`src/rtl/mac_result_packer.sv`:
```
// mac_result_packer: requantizes reduced MAC accumulator vectors (round half up,
// arithmetic shift, saturate) into a packed word, buffers it in a show-ahead
// FIFO and streams it out with TLAST framing.
// Optional feature: define MAC_PACKER_SAT_CNT_EN to build the saturated-lane
// counter; otherwise sat_cnt is tied to zero.
module mac_result_packer #(
  parameter int TILE_SIZE      = 4,
  parameter int ACC_WIDTH      = 32,
  parameter int DATA_WIDTH     = 16,
  parameter int FRAC_BITS      = 8,
  parameter int FIFO_DEPTH     = 4,
  parameter int VECS_PER_FRAME = 16
) (
  input  logic                            clk,
  input  logic                            rst_n,
  input  logic                            s_axis_TVALID,
  output logic                            s_axis_TREADY,
  input  logic [TILE_SIZE*ACC_WIDTH-1:0]  s_vec,
  output logic                            m_axis_TVALID,
  input  logic                            m_axis_TREADY,
  output logic [TILE_SIZE*DATA_WIDTH-1:0] m_axis_TDATA,
  output logic                            m_axis_TLAST,
  output logic [15:0]                     sat_cnt
);

  localparam int AW     = (FIFO_DEPTH > 1) ? $clog2(FIFO_DEPTH) : 1;
  localparam int WW     = (VECS_PER_FRAME > 1) ? $clog2(VECS_PER_FRAME) : 1;
  localparam int WORD_W = TILE_SIZE * DATA_WIDTH;

  // Requantization constants in the widened (ACC_WIDTH+1) lane domain.
  localparam logic        [ACC_WIDTH:0] RND  = {{ACC_WIDTH{1'b0}}, 1'b1} << (FRAC_BITS - 1);
  localparam logic signed [ACC_WIDTH:0] MAXV = {{(ACC_WIDTH-DATA_WIDTH+2){1'b0}}, {(DATA_WIDTH-1){1'b1}}};
  localparam logic signed [ACC_WIDTH:0] MINV = {{(ACC_WIDTH-DATA_WIDTH+2){1'b1}}, {(DATA_WIDTH-1){1'b0}}};

  logic                           stg_valid_q;
  logic [TILE_SIZE*ACC_WIDTH-1:0] stg_vec_q;
  logic [WORD_W-1:0]              mem_q [FIFO_DEPTH];
  logic [AW-1:0]                  wr_ptr_q, rd_ptr_q;
  logic [AW:0]                    fifo_cnt_q, fifo_cnt_d, occ;
  logic [WW-1:0]                  word_idx_q, word_idx_d;
  logic [WORD_W-1:0]              pack_word;
  logic [TILE_SIZE-1:0]           lane_sat;
  logic                           s_hs, push, pop;

  // Ready depends only on registered occupancy, counting the staged vector
  // that is guaranteed to land in the FIFO next edge.
  assign occ           = fifo_cnt_q + (AW+1)'(stg_valid_q);
  assign s_axis_TREADY = occ < (AW+1)'(FIFO_DEPTH);
  assign s_hs          = s_axis_TVALID && s_axis_TREADY;
  assign push          = stg_valid_q;
  assign m_axis_TVALID = (fifo_cnt_q != '0);
  assign pop           = m_axis_TVALID && m_axis_TREADY;
  assign m_axis_TDATA  = m_axis_TVALID ? mem_q[rd_ptr_q] : '0;
  assign m_axis_TLAST  = m_axis_TVALID && (word_idx_q == WW'(VECS_PER_FRAME - 1));

  // Stage 1: capture the accepted vector.
  always_ff @(posedge clk) begin
    if (!rst_n) begin
      stg_valid_q <= 1'b0;
    end else begin
      stg_valid_q <= s_hs;
      if (s_hs) stg_vec_q <= s_vec;
    end
  end

  // Stage 2: per-lane round, shift and clamp of the staged vector.
  for (genvar i = 0; i < TILE_SIZE; i++) begin : g_lane
    logic        [ACC_WIDTH-1:0]  lane;
    logic signed [ACC_WIDTH:0]    ext, rnd, shf;
    logic        [DATA_WIDTH-1:0] q;
    logic                         sat;
    assign lane = stg_vec_q[i*ACC_WIDTH +: ACC_WIDTH];
    assign ext  = {lane[ACC_WIDTH-1], lane};
    assign rnd  = ext + RND;
    assign shf  = rnd >>> FRAC_BITS;
    // Clamp to the signed output range and flag the lane when it clips.
    always_comb begin
      q   = shf[DATA_WIDTH-1:0];
      sat = 1'b0;
      if (shf > MAXV) begin
        q   = MAXV[DATA_WIDTH-1:0];
        sat = 1'b1;
      end else if (shf < MINV) begin
        q   = MINV[DATA_WIDTH-1:0];
        sat = 1'b1;
      end
    end
    assign pack_word[i*DATA_WIDTH +: DATA_WIDTH] = q;
    assign lane_sat[i] = sat;
  end

  // FIFO storage; written whenever a staged word is present.
  always_ff @(posedge clk) begin
    if (push) mem_q[wr_ptr_q] <= pack_word;
  end

  // Occupancy and frame position next-state.
  always_comb begin
    fifo_cnt_d = fifo_cnt_q;
    word_idx_d = word_idx_q;
    if (push && !pop) fifo_cnt_d = fifo_cnt_q + 1'b1;
    if (!push && pop) fifo_cnt_d = fifo_cnt_q - 1'b1;
    if (pop) word_idx_d = (word_idx_q == WW'(VECS_PER_FRAME - 1)) ? '0 : word_idx_q + 1'b1;
  end

  // FIFO pointers, occupancy and frame counter registers.
  always_ff @(posedge clk) begin
    if (!rst_n) begin
      wr_ptr_q   <= '0;
      rd_ptr_q   <= '0;
      fifo_cnt_q <= '0;
      word_idx_q <= '0;
    end else begin
      if (push) wr_ptr_q <= wr_ptr_q + 1'b1;
      if (pop)  rd_ptr_q <= rd_ptr_q + 1'b1;
      fifo_cnt_q <= fifo_cnt_d;
      word_idx_q <= word_idx_d;
    end
  end

`ifdef MAC_PACKER_SAT_CNT_EN
  localparam int PW = $clog2(TILE_SIZE + 1);
  logic [15:0]   sat_cnt_q, sat_cnt_d;
  logic [PW-1:0] sat_inc;
  logic [16:0]   sat_sum;

  // Add the number of clipped lanes per pushed word, sticking at all-ones.
  always_comb begin
    sat_inc = '0;
    for (int i = 0; i < TILE_SIZE; i++) sat_inc = sat_inc + PW'(lane_sat[i]);
    sat_sum   = {1'b0, sat_cnt_q} + 17'(sat_inc);
    sat_cnt_d = sat_cnt_q;
    if (push) sat_cnt_d = sat_sum[16] ? 16'hFFFF : sat_sum[15:0];
  end

  // Saturation counter register.
  always_ff @(posedge clk) begin
    if (!rst_n) sat_cnt_q <= '0;
    else        sat_cnt_q <= sat_cnt_d;
  end

  assign sat_cnt = sat_cnt_q;
`else
  logic unused_sat;
  assign unused_sat = ^lane_sat;
  assign sat_cnt    = 16'h0;
`endif

endmodule

```
`config.mk`:
```
export PLATFORM = ihp-sg13g2
export DESIGN_NAME = mac_result_packer
export DESIGN_NICKNAME = d
export VERILOG_FILES = /design/src/rtl/mac_result_packer.sv
export SDC_FILE = /design/constraint.sdc
export NUM_CORES = 1
export LEC_CHECK = 0
export BUFFER_PORTS_ARGS = -buffer_cell sg13g2_buf_1
export CAP_MARGIN = 20
export CORE_AREA = 20 20 264 267
export CTS_BUF_LIST = sg13g2_buf_4 sg13g2_buf_8 sg13g2_buf_16
export DETAILED_ROUTE_END_ITERATION = 16
export DIE_AREA = 0 0 284 287
export PLACE_DENSITY = 0.8
export RECOVER_POWER = 25
export SYNTH_ARGS = -nofsm -noshare
export SYNTH_HDL_FRONTEND = slang
export SYNTH_SLANG_ARGS = --single-unit
```
`constraint.sdc`:
```
create_clock -name clk -period 2.2 [get_ports clk]
set_clock_uncertainty 0.1 [all_clocks]
set_input_delay 0.22 -clock clk [delete_from_list [all_inputs] [get_ports clk]]
set_output_delay 0.22 -clock clk [all_outputs]
set_load 0.005 [all_outputs]
```
==> results of run 1 <==
worst reg2reg max path: cells and delay by family (launching register included):
kind | cells | stage delay (ns)
AND/OR/NAND/NOR | 3 | 0.85
AO/OA/AOI/OAI | 2 | 0.41
flip-flops | 1 | 0.22
buffers and inverters | 1 | 0.20
per-layer routing:
metal | global-route usage (%) | up-vias
Metal1 | - | 6944
Metal4 | 0.514 | 2
Metal3 | 14.2 | 264
Metal5 | 0 | -
Metal2 | 27.4 | 6165
cell usage in the layout, fill, tap and decap left out, types with 22 or more instances in the layout:
cell type,n
nand2b_2,22
nand4_1,28
a22oi_1,170
xnor2_1,34
buf_1,280
o21ai_1,78
inv_1,188
dfrbpq_1,370
nor2_1,33
mux2_1,125
xor2_1,32
nor4_1,22
tiehi,370
dlygate4sd3_1,100
nand3_1,29
nand2_1,99
buf_16,49
nor2b_1,69
mux4_1,64
worst paths after layout:
kind                                    start       endpoint  cells past startpoint
worst max-delay path            stg_vec_q[76]   mem_q[3][35]                      6
worst min-delay path                s_vec[11]  stg_vec_q[11]                      2
worst max register to register  stg_vec_q[76]   mem_q[3][35]                      6
worst min register to register   mem_q[3][60]   mem_q[3][60]                      2
sequential cells by signal, summed over array words and instances (netlist names), named ones only:
| signal | cells |
|---|---|
| push | 1 |
| mem_q | 256 |
| wr_ptr_q | 2 |
| rd_ptr_q | 2 |
| stg_vec_q | 100 |
| fifo_cnt_q | 3 |
| word_idx_q | 4 |
layout make-up:
class                   count  area, um^2
clock buffers              58        2430
fillers                  2565       18700
inverters                 189        1030
multi-input cells         902       12000
flip-flops and latches    370       18100
tie cells                 386        2800
repair buffers            400        3900
kinds of logic (layout without fill, tap and decap cells):
logic type | after synthesis | count (layout)
AOI/OAI and AO/OA | 281 | 281
and+or+nand+nor | 366 | 366
muxes | 189 | 189
buffers and inverters | 405 | 647
DFF | 370 | 370
xor gates and xnor gates | 66 | 66
other | 2 | 386
metrics by stage:
| step | instance area [um^2] | util, % | hold WS (ns) |
|---|---|---|---|
| global placement | 36400 | 61.6 | 0.171 |
| CTS | 40400 | 68.5 | 0.00312 |
| global route | 40300 | 68.4 | 0.00377 |
| floorplan | 36400 | - | 0.162 |
| detailed placement | 36400 | 61.6 | 0.177 |
| finish | 40300 | 68.4 | 0.0214 |
power groups by stage:
stage,registers [mW],clock network [mW],logic (mW)
after floorplan,11.4,0,2.38
after CTS,11.7,5.46,2.85
after global placement,11.7,0,2.63
after global routing,11.8,5.71,3.14
after detailed placement,11.8,0,2.72
final,11.7,5.45,2.86
timing repair:
| action | 4_1_cts | 5_1_grt |
|---|---|---|
| endpoints found under the hold margin | 100 | 1 |
| hold buffers | 99 | 1 |
| setup endpoints to repair | 0 | 1 |
| gates resized for setup | 0 | 1 |
==> impl_metrics.tcl, run 1 <==
set metrics [dict create \
    hp-class "in2reg" \
    drv_slew 0 \
    muxShareOfSynthArea_pct 14.0 \
    crit_chain "nand4_1 > nor4_1 > a21o_2 > nor2_1 > buf_1 > a22oi_1" \
    route.detailed.drc 0 \
    setup_violations 0 \
    critPathArrivalTime_ns 2.00 \
    drv_fanout 0 \
    synthFlopType "dfrbpq_1" \
    cts_tree "done" \
    dieHeight_um 287 \
    crit_family "simple AND/OR/NAND/NOR gates" \
    wl_metal2_um 36800 \
    synth_simple_gate_area_share_pct 10.4 \
    switchingPower_mw 3.90 \
    drive_above_1_share_pct 5.03 \
    pin_count 215 \
    postRouteAntennaNets 0 \
    synth_xor_area_share_pct 2.85 \
    ff2ff_setup_slack_ns 0.28 \
    sw_frac_of_total_pct 19.5 \
    placedCellCount 2147 \
    hold_violations 0 \
    wl_metal3_um 25200 \
    clockBufferDepth 3 \
    maxCapViolCount 0 \
    fmax_mhz 520 \
    nets 2437 \
    rsz0062_at_grt "false" \
    antennaDiodeCount 0 \
    num_tap_cells 0 \
    metal4_length_um 1980 \
    syn-cell-area_mm2 0.0336 \
    die_w_um 284 \
    totalPowerFinal_mw 20.0 \
    die-area_mm2 0.0815 \
    cp-end-kind "flop" \
    slew_headroom_pct 76.9 \
    ir_worst_vdd_mv 6.73 \
    clock_tree.htree_level_count 3 \
    internal-power_mw 16.1 \
    synth_top_area_share_pct 53.9 \
    syn_area_per_cell_um2 20.0 \
    core_mm2 0.0590 \
    grt_max_degree 9 \
    numCtsBuffers 56 \
    antenna_found_initial 0 \
    synth_comb_area_leader "multiplexers" \
    combPwrFrac_pct 14.3 \
    postSynthCellCount 1679 \
    wl_per_cell_um 27.8 \
    timing.final.ws_setup_ns 0.278 \
    clock-root-buffer "buf_8" \
    setup_tns_ns 0 \
    cp.required_ns 2.28 \
    io_buffers 170 \
    synth_compound_area_share_pct 8.84 \
    yosysSeqAreaShare_pct 53.9 \
    vias 13375 \
    yosys_warnings 1 \
    worstMarginPinSlew_ns 0.579 \
    crit_path_start_kind "flop" \
    clk_pin_slew_ns 0.03 \
    cpPeakStageDelay_ns 0.48 \
    grt_pass1_wl_um 98200 \
    grt_use_total_pct 10.1 \
    worstSkewPairLatency_ns 0.32 \
    min_period_ns 1.92 \
    outcome "complete, no violations" \
    cp_max_fo 8 \
    synth.most_common_cell "dfrbpq_1" \
    area_growth_pct 20.0 \
    drt_iter0_markers 648 \
    top_layer "Metal5" \
    grt-ovfl-total 0 \
    min_period_over_period_pct 87.4 \
    postCtsSetupBuffers 0 \
    start_util_pct 57.0 \
    drtPass1Iterations 5 \
    rows 64 \
    crit_type "reg2reg" \
    synth_area_leaders "dfrbpq_1 54%, mux4_1 7.3%, mux2_1 6.7%" \
    critPathSlowestCell "nor4_1" \
    seqPwrFrac_pct 58.5 \
    critPathBufInv 1 \
    avgViaCountPerCell 5.80 \
    p_leak_nw 1470 \
    wl_um 64000 \
    pre_cts_ws_ns 0.373 \
    synth_seq_cells 370 \
    clock-sinks 370 \
    dp_hpwl_um 47300 \
    power.density_mw_per_mm2 496 \
    grt_pass1_vias 14053 \
    yosysTopAreaCell "dfrbpq_1" \
    gp_congestion 0.515 \
    yosysUniqueCellTypes 41 \
    final-instance-count-excl-fill 2305 \
    p_clk_share_pct 27.2 \
    synth_common_cells "370 x dfrbpq_1, 188 x inv_1, 170 x a22oi_1" \
]
(Power assumes the default switching activity.)
==> run 2, diff against run 1 <==
Settings changed: CORE_AREA 20 20 264 267 to 20 20 227 312, DIE_AREA 0 0 284 287 to 0 0 247 332, PLACE_DENSITY 0.8 to 0.79.
==> run 2 against run 1 <==
Against the previous run:
- first-iteration DRC count grew 11%
- clock power is 5.7% higher
- total power grew 1.0%
- critical endpoint is now mem_q[2][16]
- utilization is 1.5 points lower
- global-route usage down 0.37 points
- count of clock-buffer cells in the layout is the same
- worst setup slack better by 0.010 ns
- largest power group unchanged
- maximum frequency increased by 0.55%
- sequential cell count unchanged
- critical path type unchanged
==> impl_metrics.tcl, run 2 (synthesis results as in run 1) <==
set metrics [dict create \
    grt_use_total_pct 9.75 \
    grt-ovfl-total 0 \
    crit_type "reg2reg" \
    cp-startpoint "push" \
    maxCapViolCount 0 \
    drv_slew 0 \
    drtPass1Iterations 4 \
    route.detailed.drc 0 \
    drive_above_1_share_pct 4.97 \
    clock-sinks 370 \
    cp-end-kind "flop" \
    cp_max_fo 8 \
    vias 13155 \
    fmax_mhz 523 \
    avgViaCountPerCell 5.84 \
    num_tap_cells 0 \
    cp.required_ns 2.24 \
    clock_tree.htree_level_count 3 \
    wl_um 62000 \
    totalPowerFinal_mw 20.2 \
    critPathArrivalTime_ns 1.95 \
    clk_pin_slew_ns 0.02 \
    hold_violations 0 \
    mostFrequentLayoutCells "370 x dfrbpq_1, 370 x tiehi, 292 x buf_1" \
    outcome "complete, no violations" \
    clockBufferDepth 3 \
    multi_input_area_mm2 0.0121 \
    worstSkewPairLatency_ns 0.27 \
    nets 2386 \
    setup_violations 0 \
    hp-class "in2reg" \
    grt_max_degree 9 \
    fillers 2683 \
    setup_tns_ns 0 \
    use_metal2_pct 27.5 \
    clock-root-buffer "buf_16" \
    grtUsagemetal4_pct 0.0682 \
    io_buffers 170 \
    r2r_start "push" \
    power.density_mw_per_mm2 510 \
    wl_metal2_um 36900 \
    area_growth_pct 17.9 \
    cpPeakStageDelay_ns 0.46 \
    slew_headroom_pct 79.0 \
    die_w_um 247 \
    dieHeight_um 332 \
    start_util_pct 56.7 \
    crit_path_start_kind "flop" \
    drt_iter0_markers 718 \
    dp_hpwl_um 46900 \
    core_mm2 0.0593 \
    grt-busiest-layer "Metal2" \
    grt_pass1_vias 13436 \
    postRouteAntennaNets 0 \
    antenna_found_initial 0 \
    rsz0062_at_grt "false" \
    crit_chain "nor2b_1 > nand2_1 > nor2_1 > buf_1 > a22oi_1" \
    wl_per_cell_um 27.5 \
    cts_tree "done" \
    antennaDiodeCount 0 \
    critPathSlowestCell "nor2_1" \
    rows 76 \
    wl_metal3_um 23100 \
    hp-start "s_vec[123]" \
    regArea_mm2 0.0181 \
    gp_congestion 0.518 \
    worstMarginPinSlew_ns 0.527 \
    top_register "mem_q" \
    ir_worst_vdd_mv 10.1 \
    min_period_ns 1.91 \
    metal4_length_um 1910 \
    min_period_over_period_pct 86.9 \
    die-area_mm2 0.0820 \
    fin_hold_ws_ns 0.0395 \
    grt_pass1_wl_um 94900 \
    numCtsBuffers 56 \
    p_leak_nw 1500 \
    dpl_cell_area_mm2 0.0363 \
    largestRegisters "mem_q: 256 flops, stg_vec_q: 100 flops, word_idx_q: 4 flops" \
    pin_count 215 \
    drv_fanout 0 \
    design_area_mm2 0.0396 \
    postCtsSetupBuffers 0 \
    grt_use_metal3_pct 13.0 \
    fin_util_pct 66.8 \
    largest_reg_flops 256 \
]
## run 2: cell count changes in the layout (fill, tap and decap cells not counted), sizes merged
cell	delta
dlygate4sd3	-55
buf	+4
## run 2: worst paths after layout
kind | to | slack [ns] | cells after the start
setup reg to reg | mem_q[2][16] | 0.29 | 5
setup / recovery | mem_q[2][16] | 0.29 | 5
hold reg to reg | mem_q[2][63] | 0.18 | 2
hold / removal | stg_vec_q[123] | 0.04 | 2
## run 2: cell type report
type                       count  share of cell area, %
clock buffer                  58                   6.64
inverter                     189                   2.60
multi-input combinational    902                   30.4
sequential                   370                   45.7
tie                          386                   7.07
timing repair buffer         349                   7.55
## run 2: timing repair
action                     4_1_cts  5_1_grt
hold buffers                    26       19
setup endpoints to repair        0        0
resized for setup                0        0
hold endpoints to repair        26       19
## run 2: through the flow
step                std cells  setup WS (ns)
floorplan                2063          0.828
global placement         2151          0.491
detailed placement       2151          0.424
CTS                      2235          0.232
global route             2254          0.122
finish                   2254          0.288
## run 2: power by group
group	total [mW]	switching [mW]	internal, mW
combinational	2.78	1.29	1.49
sequential	11.7	0.632	11.0
clock	5.76	1.92	3.83
## run 2: worst max-delay path, delay by kind of cell, from the launching register on
kind	cells	cell delay, ns
compound gates	1	0.12
buf+inv	1	0.30
flops	1	0.25
simple gates	3	1.00
## run 2: per-layer routing
| metal | vias to the layer above | share of wire (%) |
|---|---|---|
| Metal1 | 6852 | - |
| Metal2 | 5982 | 60 |
| Metal4 | 2 | 3.1 |
| Metal5 | - | 0.0081 |
| Metal3 | 319 | 37 |
